$ cat config.mk
export PLATFORM = asap7
export DESIGN_NAME = snn_infer_ctrl_flat
export DESIGN_NICKNAME = d
export VERILOG_FILES = /design/src/rtl/snn_infer_ctrl_pkg.sv /design/src/rtl/snn_infer_ctrl_if.sv /design/src/rtl/snn_infer_ctrl_spike_fifo.sv /design/src/rtl/snn_infer_ctrl.sv /design/src/flat_wrapper.sv
export SDC_FILE = /design/constraint.sdc
export NUM_CORES = 1
export LEC_CHECK = 0
export ABC_AREA = 0
export BUFFER_PORTS_ARGS = -buffer_cell BUFx2_ASAP7_75t_R
export CAP_MARGIN = 15
export CORE_MARGIN = 1
export CORE_UTILIZATION = 25
export CORNER = BC
export DETAILED_ROUTE_END_ITERATION = 10
export SLEW_MARGIN = 20
export SYNTH_ARGS = -nofsm -noshare
export SYNTH_HDL_FRONTEND = slang
export SYNTH_SLANG_ARGS = --single-unit
$ cat constraint.sdc
# times in ps, capacitances in fF
create_clock -name clk -period 270 [get_ports clk]
set_clock_uncertainty 20 [all_clocks]
set_input_delay 13.5 -clock clk [delete_from_list [all_inputs] [get_ports clk]]
set_output_delay 13.5 -clock clk [all_outputs]
set_load 1 [all_outputs]
$ cat src/rtl/snn_infer_ctrl_pkg.sv
// rtl/snn_infer_ctrl_pkg.sv - shared types and helper functions for the SNN inference controller
package snn_ctrl_pkg;

    typedef enum logic [2:0] {
        IDLE     = 3'd0,
        START    = 3'd1,
        RUN      = 3'd2,
        WAIT_NET = 3'd3,
        ARGMAX   = 3'd4,
        RESULT   = 3'd5
    } state_t;

    // Widest neuron count / counter the helpers handle; callers zero-extend into these slots.
    localparam int MAX_OUT = 16;
    localparam int MAX_CW  = 16;

    // a + b clamped to 2**cnt_w - 1.
    function automatic logic [MAX_CW-1:0] sat_add(input logic [MAX_CW-1:0] a,
                                                  input logic [MAX_CW-1:0] b,
                                                  input int              cnt_w);
        logic [MAX_CW:0] sum;
        logic [MAX_CW:0] lim;
        lim = (MAX_CW+1)'((33'd1 << cnt_w) - 33'd1);
        sum = {1'b0, a} + {1'b0, b};
        return (sum > lim) ? lim[MAX_CW-1:0] : sum[MAX_CW-1:0];
    endfunction

    // Index of the largest of the first n_out slots; strict compare keeps the lowest index on ties.
    function automatic int argmax(input logic [MAX_OUT*MAX_CW-1:0] counts,
                                  input int                        n_out);
        int              best;
        logic [MAX_CW-1:0] best_val;
        best     = 0;
        best_val = counts[MAX_CW-1:0];
        for (int i = 1; i < MAX_OUT; i++) begin
            if (i < n_out && counts[i*MAX_CW +: MAX_CW] > best_val) begin
                best     = i;
                best_val = counts[i*MAX_CW +: MAX_CW];
            end
        end
        return best;
    endfunction

endpackage

$ cat src/rtl/snn_infer_ctrl_if.sv
// rtl/snn_infer_ctrl_if.sv - input stream, network and result handshakes of the inference controller
interface snn_infer_ctrl_if #(
    parameter int N_IN  = 4,
    parameter int N_OUT = 2,
    parameter int CNT_W = 5,
    parameter int CLS_W = (N_OUT > 1) ? $clog2(N_OUT) : 1
);
    logic                   s_valid;
    logic                   s_ready;
    logic [N_IN-1:0]        s_spikes;

    logic                   net_start;
    logic                   net_sample_ready;
    logic [N_IN-1:0]        net_in_spikes;
    logic                   net_sample;
    logic                   net_ready;
    logic [N_OUT-1:0]       net_out_spikes;

    logic                   res_valid;
    logic                   res_ready;
    logic [CLS_W-1:0]       res_class;
    logic [N_OUT*CNT_W-1:0] res_counts;
    logic                   res_underrun;

    // Controller side.
    modport master (
        input  s_valid, s_spikes, net_sample, net_ready, net_out_spikes, res_ready,
        output s_ready, net_start, net_sample_ready, net_in_spikes,
               res_valid, res_class, res_counts, res_underrun
    );

    // Environment side: vector source, network and result sink.
    modport slave (
        output s_valid, s_spikes, net_sample, net_ready, net_out_spikes, res_ready,
        input  s_ready, net_start, net_sample_ready, net_in_spikes,
               res_valid, res_class, res_counts, res_underrun
    );
endinterface

$ cat src/rtl/snn_infer_ctrl_spike_fifo.sv
// rtl/snn_infer_ctrl_spike_fifo.sv - synchronous FIFO buffering per-timestep input spike vectors
module spike_fifo #(
    parameter int WIDTH = 4,
    parameter int DEPTH = 4
) (
    input  logic             clk,
    input  logic             rst_n,
    input  logic             push,
    input  logic [WIDTH-1:0] din,
    input  logic             pop,
    output logic             full,
    output logic             empty,
    output logic [WIDTH-1:0] head
);
    localparam int AW = $clog2(DEPTH);

    logic [WIDTH-1:0] mem [DEPTH];
    logic [AW:0]      wr_ptr;
    logic [AW:0]      rd_ptr;

    // Extra pointer bit distinguishes full from empty when the indices match.
    assign empty = (wr_ptr == rd_ptr);
    assign full  = (wr_ptr[AW] != rd_ptr[AW]) && (wr_ptr[AW-1:0] == rd_ptr[AW-1:0]);
    assign head  = mem[rd_ptr[AW-1:0]];

    // Storage write; contents need no reset since the pointers define validity.
    always_ff @(posedge clk) begin
        if (push && !full) begin
            mem[wr_ptr[AW-1:0]] <= din;
        end
    end

    // Pointer update; push and pop are independent so a simultaneous pair keeps occupancy.
    always_ff @(posedge clk or negedge rst_n) begin
        if (!rst_n) begin
            wr_ptr <= '0;
            rd_ptr <= '0;
        end else begin
            if (push && !full) wr_ptr <= wr_ptr + (AW+1)'(1);
            if (pop && !empty) rd_ptr <= rd_ptr + (AW+1)'(1);
        end
    end
endmodule

$ cat src/rtl/snn_infer_ctrl.sv
// rtl/snn_infer_ctrl.sv - sequences a spiking network through inferences and reports the argmax class
module snn_infer_ctrl
    import snn_ctrl_pkg::*;
#(
    parameter int N_IN       = 4,
    parameter int N_OUT      = 2,
    parameter int N_CYCLES   = 10,
    parameter int CNT_W      = 5,
    parameter int FIFO_DEPTH = 4
) (
    input  logic                    clk,
    input  logic                    rst_n,
    input  logic                    cmd_start,
    output logic                    busy,
    snn_infer_ctrl_if.master        bus
);
    localparam int CLS_W = (N_OUT > 1) ? $clog2(N_OUT) : 1;

    state_t                  state;
    state_t                  state_nxt;
    logic                    fifo_full;
    logic                    fifo_empty;
    logic                    fifo_push;
    logic                    fifo_pop;
    logic [N_IN-1:0]         fifo_head;
    logic [CNT_W-1:0]        step_cnt;
    logic [CNT_W-1:0]        counts [N_OUT];
    logic                    underrun;
    logic                    sample_run;
    logic                    last_step;
    logic [MAX_OUT*MAX_CW-1:0] counts_wide;
    logic [N_OUT*CNT_W-1:0]  counts_flat;

    assign sample_run = (state == RUN) && bus.net_sample;
    assign last_step  = (step_cnt == CNT_W'(N_CYCLES - 1));
    assign fifo_push  = bus.s_valid && !fifo_full;
    assign fifo_pop   = sample_run && !fifo_empty;

    spike_fifo #(
        .WIDTH (N_IN),
        .DEPTH (FIFO_DEPTH)
    ) u_fifo (
        .clk   (clk),
        .rst_n (rst_n),
        .push  (fifo_push),
        .din   (bus.s_spikes),
        .pop   (fifo_pop),
        .full  (fifo_full),
        .empty (fifo_empty),
        .head  (fifo_head)
    );

    // The FIFO accepts vectors in every state so the next frame can be preloaded.
    assign bus.s_ready          = !fifo_full;
    assign bus.net_sample_ready = (state == RUN) && !fifo_empty;
    assign bus.net_in_spikes    = fifo_empty ? '0 : fifo_head;

    // State register.
    always_ff @(posedge clk or negedge rst_n) begin
        if (!rst_n) state <= IDLE;
        else        state <= state_nxt;
    end

    // Next-state logic; cmd_start is only honoured in IDLE with the network idle.
    always_comb begin
        state_nxt = state;
        case (state)
            IDLE:     if (cmd_start && bus.net_ready) state_nxt = START;
            START:    state_nxt = RUN;
            RUN:      if (bus.net_sample && last_step) state_nxt = WAIT_NET;
            WAIT_NET: if (bus.net_ready) state_nxt = ARGMAX;
            ARGMAX:   state_nxt = RESULT;
            RESULT:   if (bus.res_ready) state_nxt = IDLE;
            default:  state_nxt = IDLE;
        endcase
    end

    // State-decoded outputs.
    always_comb begin
        busy          = (state != IDLE);
        bus.net_start = (state == START);
        bus.res_valid = (state == RESULT);
    end

    // Per-timestep accumulation: step counter, saturating spike counts and underrun flag.
    always_ff @(posedge clk or negedge rst_n) begin
        if (!rst_n) begin
            step_cnt <= '0;
            underrun <= 1'b0;
            for (int i = 0; i < N_OUT; i++) counts[i] <= '0;
        end else if (state == START) begin
            step_cnt <= '0;
            underrun <= 1'b0;
            for (int i = 0; i < N_OUT; i++) counts[i] <= '0;
        end else if (sample_run) begin
            step_cnt <= step_cnt + CNT_W'(1);
            if (fifo_empty) underrun <= 1'b1;
            for (int i = 0; i < N_OUT; i++) begin
                counts[i] <= CNT_W'(sat_add(MAX_CW'(counts[i]),
                                            MAX_CW'(bus.net_out_spikes[i]), CNT_W));
            end
        end
    end

    // Repack counts: zero-extended slots for argmax and the packed result layout.
    always_comb begin
        counts_wide = '0;
        counts_flat = '0;
        for (int i = 0; i < N_OUT; i++) begin
            counts_wide[i*MAX_CW +: MAX_CW] = MAX_CW'(counts[i]);
            counts_flat[i*CNT_W +: CNT_W]   = counts[i];
        end
    end

    // Result registers load only in ARGMAX and hold across the handshake until the next one.
    always_ff @(posedge clk or negedge rst_n) begin
        if (!rst_n) begin
            bus.res_class    <= '0;
            bus.res_counts   <= '0;
            bus.res_underrun <= 1'b0;
        end else if (state == ARGMAX) begin
            bus.res_class    <= CLS_W'(argmax(counts_wide, N_OUT));
            bus.res_counts   <= counts_flat;
            bus.res_underrun <= underrun;
        end
    end
endmodule
$ cat src/flat_wrapper.sv
// flat-port wrapper written by rule: the top's interface ports become plain ports
module snn_infer_ctrl_flat import snn_ctrl_pkg::*;
#(
    parameter int N_IN       = 4,
    parameter int N_OUT      = 2,
    parameter int N_CYCLES   = 10,
    parameter int CNT_W      = 5,
    parameter int FIFO_DEPTH = 4
)
  (clk, rst_n, cmd_start, busy, bus_s_valid, bus_s_spikes, bus_net_sample, bus_net_ready, bus_net_out_spikes, bus_res_ready, bus_s_ready, bus_net_start, bus_net_sample_ready, bus_net_in_spikes, bus_res_valid, bus_res_class, bus_res_counts, bus_res_underrun);
  snn_infer_ctrl_if #(.N_IN(N_IN), .N_OUT(N_OUT), .CNT_W(CNT_W)) bus_i ();
  input  logic clk;
  input  logic rst_n;
  input  logic cmd_start;
  output logic busy;
  input wire logic [$bits(bus_i.s_valid)-1:0] bus_s_valid;
  input wire logic [$bits(bus_i.s_spikes)-1:0] bus_s_spikes;
  input wire logic [$bits(bus_i.net_sample)-1:0] bus_net_sample;
  input wire logic [$bits(bus_i.net_ready)-1:0] bus_net_ready;
  input wire logic [$bits(bus_i.net_out_spikes)-1:0] bus_net_out_spikes;
  input wire logic [$bits(bus_i.res_ready)-1:0] bus_res_ready;
  output wire logic [$bits(bus_i.s_ready)-1:0] bus_s_ready;
  output wire logic [$bits(bus_i.net_start)-1:0] bus_net_start;
  output wire logic [$bits(bus_i.net_sample_ready)-1:0] bus_net_sample_ready;
  output wire logic [$bits(bus_i.net_in_spikes)-1:0] bus_net_in_spikes;
  output wire logic [$bits(bus_i.res_valid)-1:0] bus_res_valid;
  output wire logic [$bits(bus_i.res_class)-1:0] bus_res_class;
  output wire logic [$bits(bus_i.res_counts)-1:0] bus_res_counts;
  output wire logic [$bits(bus_i.res_underrun)-1:0] bus_res_underrun;
  assign bus_i.s_valid = bus_s_valid;
  assign bus_i.s_spikes = bus_s_spikes;
  assign bus_i.net_sample = bus_net_sample;
  assign bus_i.net_ready = bus_net_ready;
  assign bus_i.net_out_spikes = bus_net_out_spikes;
  assign bus_i.res_ready = bus_res_ready;
  assign bus_s_ready = bus_i.s_ready;
  assign bus_net_start = bus_i.net_start;
  assign bus_net_sample_ready = bus_i.net_sample_ready;
  assign bus_net_in_spikes = bus_i.net_in_spikes;
  assign bus_res_valid = bus_i.res_valid;
  assign bus_res_class = bus_i.res_class;
  assign bus_res_counts = bus_i.res_counts;
  assign bus_res_underrun = bus_i.res_underrun;
  snn_infer_ctrl #(.N_IN(N_IN), .N_OUT(N_OUT), .N_CYCLES(N_CYCLES), .CNT_W(CNT_W), .FIFO_DEPTH(FIFO_DEPTH)) u_core (.clk(clk), .rst_n(rst_n), .cmd_start(cmd_start), .busy(busy), .bus(bus_i));
endmodule
$ cat asap7_excerpts/config.mk
# From asap7/config.mk (excerpt)
# The design's config.mk overrides what is set with ?=.
export DONT_USE_CELLS          = *x1p*_ASAP7* *xp*_ASAP7*
export DONT_USE_CELLS          += SDF* ICG*
export PLACE_DENSITY ?= 0.60
export MIN_ROUTING_LAYER       ?= M2
export MIN_CLK_ROUTING_LAYER   ?= M4
export MAX_ROUTING_LAYER       ?= M7
$ cat asap7_excerpts/tech.lef
# From asap7/lef/asap7_tech_1x_201209.lef (excerpt)
LAYER M1
  TYPE ROUTING ;
  DIRECTION VERTICAL ;
  PITCH 0.036 ;
  WIDTH 0.018 ;
END M1
LAYER M2
  TYPE ROUTING ;
  DIRECTION HORIZONTAL ;
  WIDTH 0.018 ;
  PITCH 0.045 0.036 ;
END M2
LAYER M3
  TYPE ROUTING ;
  DIRECTION VERTICAL ;
  PITCH 0.036 ;
  WIDTH 0.018 ;
END M3
LAYER M4
  TYPE ROUTING ;
  DIRECTION HORIZONTAL ;
  PITCH 0.048 ;
  WIDTH 0.024 ;
END M4
LAYER M5
  TYPE ROUTING ;
  DIRECTION VERTICAL ;
  PITCH 0.048 ;
  WIDTH 0.024 ;
END M5
LAYER M6
  TYPE ROUTING ;
  DIRECTION HORIZONTAL ;
  PITCH 0.064 ;
  WIDTH 0.032 ;
END M6
LAYER M7
  TYPE ROUTING ;
  DIRECTION VERTICAL ;
  PITCH 0.064 ;
  WIDTH 0.032 ;
  TYPE ROUTING ;
  DIRECTION VERTICAL ;
END M7
# From asap7/lef/asap7sc7p5t_28_R_1x_220121a.lef (excerpt)
SITE asap7sc7p5t
  CLASS CORE ;
  SIZE 0.054 BY 0.270 ;
END asap7sc7p5t
$ cat asap7_excerpts/setRC.tcl
# From asap7/setRC.tcl (excerpt)
# Resistance in kohm and capacitance in fF, per um of wire. Final timing uses extracted values instead.
set_layer_rc -layer M2 -resistance 4.62311E-02 -capacitance 1.84542E-01
set_layer_rc -layer M3 -resistance 3.63251E-02 -capacitance 1.53955E-01
set_layer_rc -layer M4 -resistance 2.03083E-02 -capacitance 1.89434E-01
set_layer_rc -layer M5 -resistance 1.93005E-02 -capacitance 1.71593E-01
set_layer_rc -layer M6 -resistance 1.18619E-02 -capacitance 1.76146E-01
set_layer_rc -layer M7 -resistance 1.25311E-02 -capacitance 1.47030E-01
set_wire_rc -signal -resistance 3.23151E-02 -capacitance 1.73323E-01
set_wire_rc -clock -resistance 5.13971E-02 -capacitance 1.44549E-01
$ cat asap7_excerpts/cells.lib
/* Excerpt of the cell library that the flow read, with its values unchanged. It holds, for a
   selection of cell families, the type with the most total area after synthesis (run 1). Some cells
   of the worst setup path after synthesis (run 1) are included. Some of that path's arcs have their
   delay table, in full. Further tables are examples, with their first few index points only. Units
   and nominal conditions, the same in each file, are given once. Everything else is left out. */
/* asap7/lib/NLDM/asap7sc7p5t_INVBUF_RVT_FF_nldm_220122.lib.gz */
library (asap7sc7p5t_INVBUF_RVT_FF_nldm_211120) {
  delay_model : table_lookup;
  capacitive_load_unit (1,ff);
  leakage_power_unit : "1pW";
  time_unit : "1ps";
  voltage_unit : "1V";
  input_threshold_pct_fall : 50;
  input_threshold_pct_rise : 50;
  nom_temperature : 0;
  nom_voltage : 0.77;
  output_threshold_pct_fall : 50;
  output_threshold_pct_rise : 50;
  slew_lower_threshold_pct_fall : 10;
  slew_lower_threshold_pct_rise : 10;
  slew_upper_threshold_pct_fall : 90;
  slew_upper_threshold_pct_rise : 90;
  operating_conditions (PVT_0P77V_0C) {
    process : 1;
    temperature : 0;
    voltage : 0.77;
  }
  lu_table_template (delay_template_7x7_x1) {
    variable_1 : input_net_transition;
    variable_2 : total_output_net_capacitance;
  }
  cell (BUFx3_ASAP7_75t_R) {
    area : 0.08748;
    pin (Y) {
      direction : output;
      function : "A";
      timing () {
        related_pin : "A";
        timing_sense : positive_unate;
        timing_type : combinational;
        cell_rise (delay_template_7x7_x1) {
          index_1 ("5, 10, 20, 40, 80, 160, 320");
          index_2 ("1.44, 2.88, 5.76, 11.52, 23.04, 46.08, 92.16");
          values ( \
            "11.5991, 13.2707, 16.1685, 21.4832, 31.7658, 52.1587, 92.8633", \
            "13.1278, 14.7776, 17.6644, 22.9715, 33.2555, 53.6453, 94.3518", \
            "15.8255, 17.495, 20.3944, 25.6585, 35.9459, 56.3511, 97.0527", \
            "19.397, 21.1285, 24.0605, 29.4169, 39.6587, 60.0748, 100.767", \
            "24.01, 25.8579, 28.8689, 34.2457, 44.549, 64.9698, 105.804", \
            "29.7434, 31.8028, 35.0564, 40.4207, 50.6544, 71.1613, 111.883", \
            "36.184, 38.5544, 42.1955, 48.0169, 58.3653, 78.6883, 119.356" \
          );
        }
      }
    }
    pin (A) {
      direction : input;
      capacitance : 0.693513;
    }
  }
  cell (INVx1_ASAP7_75t_R) {
    area : 0.04374;
    leakage_power () {
      value : 32.6162;
    }
    pin (Y) {
      direction : output;
      function : "!A";
    }
    pin (A) {
      direction : input;
      capacitance : 0.683716;
    }
  }
}
/* asap7/lib/NLDM/asap7sc7p5t_OA_RVT_FF_nldm_211120.lib.gz */
library (asap7sc7p5t_OA_RVT_FF_nldm_211120) {
  cell (OA21x2_ASAP7_75t_R) {
    area : 0.10206;
    leakage_power () {
      value : 118.393;
    }
    pin (Y) {
      direction : output;
      function : "(A1 * B) + (A2 * B)";
    }
    pin (A1) {
      direction : input;
      capacitance : 0.618357;
    }
    pin (A2) {
      direction : input;
      capacitance : 0.64849;
    }
    pin (B) {
      direction : input;
      capacitance : 0.636321;
    }
  }
}
/* asap7/lib/NLDM/asap7sc7p5t_SIMPLE_RVT_FF_nldm_211120.lib.gz */
library (asap7sc7p5t_SIMPLE_RVT_FF_nldm_250407) {
  lu_table_template (delay_template_7x7) {
    variable_1 : input_net_transition;
    variable_2 : total_output_net_capacitance;
  }
  cell (NAND2x1_ASAP7_75t_R) {
    area : 0.08748;
    cell_leakage_power : 73.0228;
    leakage_power () {
      value : 73.0228;
    }
    pin (Y) {
      direction : output;
      function : "(!A) + (!B)";
    }
    pin (A) {
      direction : input;
      capacitance : 1.07898;
    }
    pin (B) {
      direction : input;
      capacitance : 1.08055;
    }
  }
  cell (OR2x2_ASAP7_75t_R) {
    area : 0.08748;
    pin (Y) {
      direction : output;
      function : "(A) + (B)";
      timing () {
        related_pin : "B";
        timing_sense : positive_unate;
        timing_type : combinational;
        cell_rise (delay_template_7x7) {
          index_1 ("5, 10, 20, 40, 80, 160, 320");
          index_2 ("1.44, 2.88, 5.76, 11.52, 23.04, 46.08, 92.16");
          values ( \
            "13.5232, 15.8733, 20.0137, 27.7897, 43.0677, 73.4896, 134.273", \
            "15.043, 17.3886, 21.5341, 29.3215, 44.5975, 75.0388, 135.819", \
            "17.8193, 20.1622, 24.3099, 32.0981, 47.3896, 77.8063, 138.588", \
            "21.6832, 24.0893, 28.3038, 36.1642, 51.4196, 81.8846, 142.66", \
            "26.7702, 29.2902, 33.576, 41.4152, 56.7025, 87.1543, 147.935", \
            "33.2783, 36.071, 40.5396, 48.4281, 63.6392, 94.0728, 154.962", \
            "41.3801, 44.5787, 49.4787, 57.5926, 72.8219, 103.213, 164.019" \
          );
        }
      }
    }
    pin (A) {
      direction : input;
      capacitance : 0.574119;
    }
    pin (B) {
      direction : input;
      capacitance : 0.572042;
    }
  }
}
/* asap7/lib/NLDM/asap7sc7p5t_SEQ_RVT_FF_nldm_220123.lib */
library (asap7sc7p5t_SEQ_RVT_FF_nldm_220123) {
  power_lut_template (passive_power_template_7x1) {
    variable_1 : input_transition_time;
  }
  cell (DFFASRHQNx1_ASAP7_75t_R) {
    area : 0.37908;
    leakage_power () {
      value : 190.671;
    }
    pin (QN) {
      direction : output;
      function : "IQN";
    }
    pin (CLK) {
      direction : input;
      capacitance : 0.503152;
      internal_power () {
        when : "(!D * !RESETN * !SETN * !QN)";
        rise_power (passive_power_template_7x1) {
          index_1 ("5, 10");
          values ( \
            "0.3345, 0.32966" \
          );
        }
      }
    }
    pin (D) {
      direction : input;
      capacitance : 0.623429;
    }
    pin (RESETN) {
      direction : input;
      capacitance : 0.802909;
    }
    pin (SETN) {
      direction : input;
      capacitance : 1.16446;
    }
    ff (IQN,IQNN) {
      clear : "!SETN";
      clocked_on : "CLK";
      next_state : "!D";
      preset : "!RESETN";
    }
  }
}
======== The excerpt's cells in the synthesized netlist (run 1) ========
instances and area
  library cell      number  area of all instances (um^2)
  DFFASRHQNx1       37      14.026
  NAND2x1           37      3.237
  INVx1             52      2.274
  OA21x2            22      2.245
  OR2x2             5       0.437
  BUFx3             4       0.350
  other types (22)  151     18.531
  total             308     41.101

======== Cell delays on the worst setup path before layout (run 1) ========
Ideal clock, no wire load.
start of the path
  path kind ............................... reg-to-reg
  launch clock arrival .................... 0.0 ps
arcs
  library cell  arc        edges         slew at the input (ps)  fanout  load (fF)  cell delay (ps)  arrival at the output (ps)
  DFFASRHQNx1   CLK -> QN  rise -> rise  0.0                     7       5.02       52.0             52.0
  XNOR2x2       A -> Y     rise -> fall  39.6                    2       1.66       31.8             83.8
  NAND2x1       B -> Y     fall -> rise  9.7                     1       0.57       7.3              91.1
  OR2x2         B -> Y     rise -> rise  9.3                     1       0.69       13.6             104.7
  BUFx3         A -> Y     rise -> rise  6.0                     9       6.85       17.5             122.1
  AND3x1        C -> Y     rise -> rise  16.8                    2       2.07       23.2             145.3
  XNOR2x2       B -> Y     rise -> rise  17.2                    1       0.62       22.4             167.7
end of the path
  data arrival time ....................... 167.7 ps
  data required time ...................... 235.3 ps
  path slack .............................. 67.6 ps

==> metrics.md, run 1 <==
| Metric | Value |
|---|---|
| Avg WL per Cell | 1.57 um |
| Slew Limit Headroom | 61.6% |
| Longest Clk Path Bufs | 2 |
| DR pass1 iterations | 4 |
| Routed via count | between 3000 and 4000 |
| CP Max Fanout | 8 |
| WL M3 | around 390 um |
| Slew @ Worst Pin | roughly 120 ps |
| CP peak stage delay | ~64 ps |
| Syn. warnings | 1 |
| Setup_tns | 0 ps |
| Worst path bufs/invs | 1 |
| Gate power share | 52.0% |
| Largest net degree at the start of global routing | 38 |
| Synth Instances | roughly 310 |
| # DRC | 0 |
| Root cell of the clock tree | BUFx4 |
| Maximum clock frequency | 3850 MHz |
| RSZ-0062 raised after global routing | false |
| CTS resizes | 0 |
| Fill cells | around 760 |
| Placer congestion estimate | around 0.55 |
| Final setup margin | just over 10 ps |
| Worst Setup End Kind | output port |
| Wl on M2 | ~340 um |
| Placeable Area | 162 um^2 |
| CTS Sinks | 53 |
| Crit-path slowest cell | DFFASRHQNx1 |
| Post-Syn Area | 41.1 um^2 |
| Row cnt | 47 |
| Worst skew pair latency | between 40 and 50 ps |
| Hold buffers post-CTS | 38 |
| Worst-path clk slew | ~22 ps |
| Post-CTS setup buffer count | 0 |
| Nature of the critical path startpoint | flip-flop |
| Final hold violation count | 0 |
| TritonCTS buffer count | 5 |
| Fin util | about a third |
| Switching Fraction | between 30% and 40% |
| Critical path cell sequence | XNOR2x2 -> AND2x2 -> NAND2x1 -> AND4x1 -> BUFx2 |
| H-tree levels | 2 |
| Part of the cycle the worst path needs | slightly below 100% |
| GRT overflow | 0 |
| Vias per cell | 5.95 |
| Die Area | 220 um^2 |
| Top Metal Used | M5 |
| Total wire length | about 790 um |
| Number of global-route vias before repair | 2856 |
| Final ANT Viol Nets | 0 |
| P_int | just over 0.001 W |
| Syn-to-layout area delta | 23.5% |
| Fin nets | 423 |
| Die extent in y | 14.8 um |
| Sw power | about 0.00059 W |
| ANT cells | 0 |
| Clk network pwr share | about 12% |
| # port buffers | 33 |
| Flop pwr share | 35.8% |
| CTS tree | done |
| Initial core utilization | between 20% and 30% |
| Share of layout cells above drive strength 1 | between 30% and 40% |
| Die Wd | 14.8 um |
| WL M4 | 56 um |
| Critical Path RT | about 240 ps |
| # setup viols final | 0 |
| Reg area | 18.7 um^2 |
| Post-route insts no fill | 505 |
| Total track usage | ~4.4% |
| Placed Instances | between 400 and 500 |
| Crit-path leading delay family | simple AND/OR/NAND/NOR gates |
| VDD IR max | between 5 and 6 mV |
| Status | finished, final reports clean |
| Hold Crit Class | primary input to async pin |
| Post-synthesis average cell area | about 0.13 um^2 |
| Iteration-0 DRC Markers | 55 |
| Crit Path Class | flip-flop to output port |
| P_leak | around 25 nW |
| # IOs | 34 |
| Power per cell area | roughly 32000 nW/um^2 |
| First-pass GRT wire length | between 1 and 1.5 mm |
| Pre-CTS setup slack | 51.2 ps |
| Detailed-placement wirelength estimate | ~570 um |
| Footprint of the multi-input gates | 18.7 um^2 |
| Min Clock Period, post-route | approximately 260 ps |
| Distinct cells, synth | 28 |
| Flops & latches, synth | 53 |
| Arrival @ worst endpoint | between 200 and 250 ps |
| Final slew viol count | 0 |
| Register area share after synthesis | a little under half |
| Max-Cap Viols | 0 |
final cells by class:
cell class	instances	area share, %
clock buffers	8	2.15
inverters	52	4.48
multi-input cells	185	36.9
flip-flops and latches	53	36.8
well taps	94	5.40
tie cells	37	3.19
repair buffers	76	11.1
tightest hold or removal path, stage by stage:
cell and delay (ps):
BUFx2 10, BUFx2 11, BUFx2 11, BUFx2 50
flip-flops by register name, summed over array words and instances (netlist names):
| name | flops |
|---|---|
| u_core.state | 3 |
| u_core.bus.res_counts | 10 |
| u_core.bus.res_class | 1 |
| u_core.u_fifo.wr_ptr | 3 |
| u_core.underrun | 1 |
| u_core.bus.res_underrun | 1 |
| u_core.counts | 10 |
| u_core.u_fifo.mem | 16 |
| u_core.step_cnt | 5 |
| u_core.u_fifo.rd_ptr | 3 |
power by group through the flow:
| stage | Combinational (W) | Sequential [W] | Clock [W] |
|---|---|---|---|
| after floorplan | 0.000705 | 0.000551 | 0 |
| after global placement | 0.000805 | 0.000588 | 0 |
| after detailed placement | 0.000810 | 0.000589 | 0 |
| after CTS | 0.000843 | 0.000579 | 0.000199 |
| after global routing | 0.000886 | 0.000588 | 0.000208 |
| final | 0.000840 | 0.000579 | 0.000197 |
metrics by stage:
stage               instance area (um^2)  hold slack [ps]  total power, W
floorplan                           42.7            -23.4         0.00126
global placement                    46.9             14.4         0.00139
detailed placement                  46.9             14.7         0.00140
CTS                                 50.8            0.580         0.00162
global route                        50.8           0.0487         0.00168
finish                              50.8            0.513         0.00162
per-layer routing:
metal,global-route usage [%],vias up
M4,1.60,13
M6,0,0
M2,10.5,1678
M3,8.73,112
M7,0,-
M5,0.679,0
M1,-,1200
cells in the mapped netlist:
library cell | n | area (um^2)
AND2x2 | 3 | 0.262
AND3x1 | 19 | 1.66
AND4x1 | 5 | 0.510
AND5x1 | 1 | 0.117
AO21x1 | 13 | 1.14
AO22x1 | 1 | 0.131
AO32x1 | 9 | 1.05
AOI21x1 | 3 | 0.350
AOI22x1 | 1 | 0.146
BUFx2 | 12 | 0.875
BUFx3 | 4 | 0.350
BUFx6f | 1 | 0.146
DFFASRHQNx1 | 37 | 14.0
DFFHQNx1 | 16 | 4.67
INVx1 | 52 | 2.27
NAND2x1 | 37 | 3.24
NAND2x2 | 1 | 0.146
NOR2x1 | 8 | 0.700
OA211x2 | 15 | 1.75
OA21x2 | 22 | 2.25
OAI21x1 | 5 | 0.583
OAI22x1 | 7 | 1.02
OR2x2 | 5 | 0.437
OR3x1 | 19 | 1.66
OR4x1 | 1 | 0.102
OR5x1 | 3 | 0.350
TIEHIx1 | 1 | 0.0437
XNOR2x2 | 7 | 1.12
kinds of logic after synthesis:
family	after synthesis	share of synthesized area (%)
other	1	0.106
buffers and inverters	69	8.87
and+or+nand+nor	102	22.3
AOI/OAI and AO/OA	76	20.5
xor gates and xnor gates	7	2.73
DFF	53	45.5
cells in the final DEF (no fill, tap or decap):
master / n
AND2x2: 3
AND3x1: 19
AND4x1: 5
AND5x1: 1
AO21x1: 13
AO22x1: 1
AO32x1: 9
AOI21x1: 3
AOI22x1: 1
BUFx12: 1
BUFx2: 71
BUFx3: 5
BUFx4: 5
BUFx8: 2
DFFASRHQNx1: 37
DFFHQNx1: 16
INVx1: 52
NAND2x1: 37
NAND2x2: 1
NOR2x1: 8
OA211x2: 15
OA21x2: 22
OAI21x1: 5
OAI22x1: 7
OR2x2: 5
OR3x1: 19
OR4x1: 1
OR5x1: 3
TIEHIx1: 37
XNOR2x2: 7
path summary, 6_finish.rpt:
kind / from / endpoint / slack, ps / cells after the start
max: u_core.u_fifo.wr_ptr[1]$_DFFE_PN0P_ / bus_net_sample_ready / 10 / 5
min: rst_n / u_core.bus.res_counts[3]$_DFFE_PN0P_ / 0.5 / 4
max reg2reg: u_core.state[2]$_DFFE_PN0P_ / u_core.step_cnt[4]$_DFFE_PN0P_ / 46 / 5
min reg2reg: u_core.bus.res_class$_DFFE_PN0P_ / u_core.bus.res_class$_DFFE_PN0P_ / 18 / 1
max in group asynchronous: rst_n / u_core.step_cnt[2]$_DFFE_PN0P_ / 202 / 4
min in group clk: cmd_start / u_core.state[0]$_DFFE_PN0P_ / 1 / 4
No activity file was read; power rests on OpenSTA's default activity.
==> run 2: changes to the inputs <==
==> constraint.sdc (replaced) <==
# times in ps, capacitances in fF
create_clock -name clk -period 270 [get_ports clk]
set_clock_uncertainty 20 [all_clocks]
set_input_delay 54 -clock clk [delete_from_list [all_inputs] [get_ports clk]]
set_output_delay 54 -clock clk [all_outputs]
set_load 1 [all_outputs]
==> run 2 against run 1 <==
Net effect:
- non-clock buffer count shrank 23
- routed wire length shrank 1.9%
- global-route usage shrank 0.055 points
- critical path depth grew 1
- count of clock-buffer cells in the layout is the same
- critical path type unchanged
- critical endpoint is now bus_net_in_spikes[0]
==> metrics.md, run 2 (synthesis results as in run 1) <==
| Metric | Value |
|---|---|
| Status | finished, final reports clean |
| GRT overflow | 0 |
| Grt M2 use | between 10% and 20% |
| M3 Use GR | 8.39% |
| Total track usage | 4.37% |
| Switching Fraction | between 30 and 40% |
| Setup_tns | 0 ps |
| GR peak layer | M2 |
| Crit-path leading delay family | buffers and inverters |
| Vias per cell | around 6.0 |
| Worst Setup End Kind | output port |
| Part of the cycle the worst path needs | a little over nine tenths |
| Reg-to-reg startpoint | u_core.state[0]$_DFFE_PN0P_ |
| Critical Path RT | about 200 ps |
| Final hold violation count | 0 |
| Max FFs per register | 16 |
| # IOs | 34 |
| Arrival @ worst endpoint | about 190 ps |
| VDD IR max | between 5 and 6 mV |
| Routed via count | between 2000 and 3000 |
| Maximum clock frequency | about 3800 MHz |
| Sw power | 0.000621 W |
| CP Max Fanout | 6 |
| Final ANT Viol Nets | 0 |
| Worst path bufs/invs | 3 |
| CTS Sinks | 53 |
| Die extent in y | roughly 15 um |
| Power per cell area | 34200 nW/um^2 |
| P_int | 0.00108 W |
| Worst setup startpoint | u_core.u_fifo.rd_ptr[1]$_DFFE_PN0P_ |
| Placeable Area | approximately 160 um^2 |
| Longest Clk Path Bufs | 2 |
| Max-Cap Viols | 0 |
| ANT cells | 0 |
| Crit-path slowest cell | DFFASRHQNx1 |
| CP peak stage delay | 47 ps |
| Slew @ Worst Pin | between 100 and 150 ps |
| Initial core utilization | around 25% |
| Detailed-placement wirelength estimate | roughly 570 um |
| Hold Crit Class | primary input to flip-flop |
| HP Start | bus_s_spikes[1] |
| Share of layout cells above drive strength 1 | 30.7% |
| Total wire length | 777 um |
| Commonest non-fill, non-tap cell in the layout | INVx1 |
| Iteration-0 DRC Markers | just under 90 |
| Avg WL per Cell | approximately 1.6 um |
| Syn-to-layout area delta | 20.9% |
| Die Wd | 14.8 um |
| DP Area | 47.2 um^2 |
| Worst-path clk slew | 22 ps |
| Largest net degree at the start of global routing | 38 |
| Post-route cell area | 49.7 um^2 |
| Row cnt | 47 |
| Critical path cell sequence | BUFx3 -> BUFx6f -> NAND2x1 -> OA211x2 -> OA21x2 -> BUFx3 |
| TritonCTS buffer count | 5 |
| Nature of the critical path startpoint | flip-flop |
| Fin nets | 400 |
| Final slew viol count | 0 |
| Slew Limit Headroom | a little under two thirds |
| Clk network pwr share | around 12% |
| Gate power share | approximately 56% |
| # DRC | 0 |
| Number of global-route vias before repair | ~2700 |
| Min Clock Period, post-route | around 270 ps |
| First-pass GRT wire length | around 1.3 mm |
| P_leak | about 25 nW |
| Flop pwr share | 32.8% |
| Root cell of the clock tree | BUFx4 |
| RSZ-0062 raised after global routing | true |
| CTS tree | done |
| DR pass1 iterations | 4 |
| M4 Use GR | roughly 1.5% |
| Crit path top cell by count | BUFx3 |
| Die Area | 220 um^2 |
| Placer congestion estimate | ~0.54 |
| Crit Path Class | flip-flop to output port |
| # port buffers | 33 |
| H-tree levels | 2 |
| # setup viols final | 0 |
| Worst skew pair latency | 45 ps |
| Most frequent cells in the layout | INVx1, DFFASRHQNx1, TIEHIx1, NAND2x1, BUFx2 |
run 2: tightest hold or removal path, delay by kind of cell:
kind | cells | cell delay [ps]
buffers and inverters | 1 | 14
AOI/OAI and AO/OA | 1 | 6
and+or+nand+nor | 1 | 9
run 2: timing repair:
action / 4_1_cts / 5_1_grt
pin swaps: 0 / 13
gates cloned: 0 / 1
setup buffers: 1 / 10
gates resized for setup: 2 / 12
setup endpoints to repair: 5 / 6
hold buffers: 0 / 0
run 2: final timing paths:
path | end | slack (ps) | cells after the start
hold / removal | u_core.u_fifo.mem[3][1]$_DFFE_PP_ | 6 | 3
setup reg to reg | u_core.step_cnt[4]$_DFFE_PN0P_ | 36 | 6
setup / recovery | bus_net_in_spikes[0] | 4 | 6
hold reg to reg | u_core.u_fifo.mem[3][1]$_DFFE_PP_ | 17 | 1
min in group asynchronous | u_core.bus.res_counts[2]$_DFFE_PN0P_ | 9 | 1
max in group asynchronous | u_core.step_cnt[3]$_DFFE_PN0P_ | 199 | 1
run 2: metal layers:
| layer | wire length [um] | vias to the layer above | part of all wire, % |
|---|---|---|---|
| M1 | - | 1154 | - |
| M2 | 338 | 1610 | 44 |
| M3 | 374 | 120 | 48 |
| M4 | 52 | 18 | 6.7 |
| M5 | 12 | 0 | 1.5 |
| M6 | 0 | 0 | 0 |
| M7 | 0 | - | 0 |
run 2: cell type report:
type | instances | area [um^2]
clock buffers | 8 | 1.09
fillers | 777 | 112
inverters | 52 | 2.32
multi-input cells | 185 | 19.0
flip-flops and latches | 53 | 18.7
well taps | 94 | 2.74
tie cells | 37 | 1.62
repair buffers | 53 | 4.27
run 2: power by group through the flow:
stage               clock (W)  sequential [W]  combinational, W
floorplan                   0        0.000551          0.000705
global placement            0        0.000575          0.000830
detailed placement          0        0.000576          0.000836
CTS                  0.000199        0.000565          0.000853
global route         0.000207        0.000565          0.000993
finish               0.000197        0.000557          0.000945
run 2: through the flow:
step / hold WS [ps] / total power [W] / setup WS, ps / util (%) / cells
finish: 6.26 / 0.00170 / 4.22 / 30.7 / 482
global route: 5.43 / 0.00176 / -2.52 / 30.7 / 482
CTS: 5.99 / 0.00162 / -3.77 / 29.9 / 471
detailed placement: 15.9 / 0.00141 / 35.7 / 29.2 / 462
global placement: 16.1 / 0.00141 / 36.6 / 29.2 / 462
floorplan: 14.8 / 0.00126 / 50.5 / - / 344
==> run 3: changes to the inputs <==
==> constraint.sdc (replaced) <==
# times in ps, capacitances in fF
create_clock -name clk -period 265 [get_ports clk]
set_clock_uncertainty 20 [all_clocks]
set_input_delay 53 -clock clk [delete_from_list [all_inputs] [get_ports clk]]
set_output_delay 53 -clock clk [all_outputs]
set_load 1 [all_outputs]
==> run 3 against run 2 <==
Net effect:
- the flow now finishes with violations (setup timing)
- first-iteration DRC count is 57% lower
- critical path type unchanged
- sequential cell count unchanged
- global-route usage hardly changed
- via count rose by 0.79%
- clock power is 16% lower
- critical path depth down 1
- die area unchanged
==> metrics.md, run 3 (synthesis results as in run 1) <==
| Metric | Value |
|---|---|
| Arrival @ worst endpoint | 194 ps |
| Iteration-0 DRC Markers | 38 |
| Hold Crit Class | primary input to flip-flop |
| Routed via count | 2925 |
| VDD IR max | ~6.6 mV |
| Largest net degree at the start of global routing | 38 |
| Violated checks | setup timing |
| # setup viols final | 1 |
| Most frequent cells in the layout | INVx1, DFFASRHQNx1, TIEHIx1, NAND2x1, BUFx2 |
| Power per cell area | around 34000 nW/um^2 |
| Reg2reg path depth | 7 |
| Hold buffers post-CTS | 0 |
| Part of the cycle the worst path needs | 101% |
| Slew @ Worst Pin | 120 ps |
| R2R Setup Slk | ~36 ps |
| Worst-path clk slew | 24 ps |
| Worst Hold Path Cells | 2 |
| GRT overflow | 0 |
| Hold EP | u_core.u_fifo.mem[0][0]$_DFFE_PP_ |
| # IOs | 34 |
| Max FFs per register | 16 |
| Total track usage | under 10% |
| Reg-to-reg startpoint | u_core.state[0]$_DFFE_PN0P_ |
| # port buffers | 33 |
| Slew Limit Headroom | a little over three fifths |
| Vias per cell | ~6 |
| Placeable Area | between 150 and 200 um^2 |
| Die Area | around 220 um^2 |
| First-pass GRT wire length | about 1.3 mm |
| Share of layout cells above drive strength 1 | a little under a third |
| Detailed-placement wirelength estimate | 574 um |
| Status | finished, violations left |
| Crit-path slowest cell | DFFASRHQNx1 |
| Commonest non-fill, non-tap cell in the layout | INVx1 |
| Crit-path leading delay family | simple AND/OR/NAND/NOR gates |
| H-tree levels | 2 |
| TritonCTS buffer count | 5 |
| Root cell of the clock tree | BUFx4 |
| CTS tree | done |
| Max-Cap Viols | 0 |
| RSZ-0062 raised after global routing | true |
| Critical path cell sequence | XNOR2x2 -> AND2x4 -> NAND2x2 -> AND4x1 -> BUFx3 |
| Die extent in y | 14.8 um |
| Worst path bufs/invs | 1 |
| Final hold violation count | 0 |
| Maximum clock frequency | between 3000 and 4000 MHz |
| HP Start | bus_s_spikes[0] |
| Critical Path RT | 192 ps |
| # DRC | 0 |
| CTS Sinks | 53 |
| Placer congestion estimate | between 0.5 and 0.6 |
| Number of global-route vias before repair | ~2700 |
| Final slew viol count | 0 |
| Worst Setup End Kind | output port |
| Nature of the critical path startpoint | flip-flop |
| Syn-to-layout area delta | 21.0% |
| Initial core utilization | between 20% and 30% |
| Crit Path Class | flip-flop to output port |
| Final setup margin | -1.74 ps |
| Avg WL per Cell | ~1.6 um |
| Longest Clk Path Bufs | 2 |
| Total power | roughly 0.0017 W |
| P_leak | roughly 25 nW |
| Min Clock Period, post-route | ~270 ps |
| Final ANT Viol Nets | 0 |
| Row cnt | 47 |
| CP peak stage delay | approximately 48 ps |
| Worst flop-to-flop path endpoint | u_core.step_cnt[4]$_DFFE_PN0P_ |
| Final hold slack | around 4.4 ps |
| Fin nets | about 400 |
| CP Max Fanout | 6 |
| DR pass1 iterations | 2 |
| Worst skew pair latency | roughly 46 ps |
| Die Wd | around 15 um |
| Total wire length | slightly below 800 um |
| ANT cells | 0 |
-- run 3: cell types whose count changed in the layout (fill, tap and decap cells not counted), sizes merged --
cell / change
BUF: +3
INV: +1
-- run 3: area by class of cell --
class / instances / area (um^2)
multi-input combinational: 185 / 18.9
clock inverter: 1 / 0.0729
sequential: 53 / 18.7
tie: 37 / 1.62
fill: 765 / 112
timing repair buffer: 57 / 4.62
tap: 94 / 2.74
clock buffer: 7 / 0.758
inverter: 52 / 2.33
-- run 3: metal layers --
layer / GRT usage, % / wire length [um] / up-vias / part of all wire [%]
M2: 10.4 / 334 / 1620 / 43
M3: 8.41 / 372 / 133 / 48
M1: - / - / 1162 / -
M4: 1.62 / 62 / 10 / 8.0
M5: 0.587 / 7 / 0 / 0.90
M7: 0 / 0 / - / 0
M6: 0 / 0 / 0 / 0
-- run 3: worst max path at each step --
stage                                              startpoint                   end  slack, ps  cells past startpoint
after CTS                 u_core.u_fifo.wr_ptr[2]$_DFFE_PN0P_  bus_net_sample_ready         -6                      4
after floorplan           u_core.u_fifo.wr_ptr[0]$_DFFE_PN0P_  bus_net_sample_ready         47                      4
after detailed placement  u_core.u_fifo.rd_ptr[1]$_DFFE_PN0P_  bus_net_sample_ready         30                      5
after global placement    u_core.u_fifo.rd_ptr[1]$_DFFE_PN0P_  bus_net_sample_ready         33                      5
final                     u_core.u_fifo.wr_ptr[1]$_DFFE_PN0P_  bus_net_sample_ready         -2                      5
after global routing      u_core.u_fifo.rd_ptr[0]$_DFFE_PN0P_  bus_net_sample_ready         -6                      5
-- run 3: repair_timing --
item,4_1_cts,5_1_grt
pin swaps,3,13
endpoints found under the setup margin,6,7
gates resized for setup,7,7
hold endpoints to repair,0,0
cloned,0,1
setup buffers,2,14
-- run 3: stage by stage --
step | std cells | setup WS (ps) | area [um^2] | utilization (%) | TNS (ps)
floorplan | 344 | 46.5 | 42.7 | - | 0
global placement | 461 | 32.9 | 47.1 | 29.1 | 0
detailed placement | 461 | 29.8 | 47.1 | 29.1 | 0
CTS | 471 | -5.86 | 48.3 | 29.9 | -5.86
global route | 486 | -5.57 | 49.7 | 30.8 | -19.7
finish | 486 | -1.74 | 49.7 | 30.8 | -1.74
-- run 3: power breakdown --
| part | switching (W) | leakage [nW] | internal [W] |
|---|---|---|---|
| clock | 0.0000962 | 0.625 | 0.0000694 |
| combinational | 0.000451 | 17.9 | 0.000529 |
| sequential | 0.0000842 | 6.59 | 0.000477 |
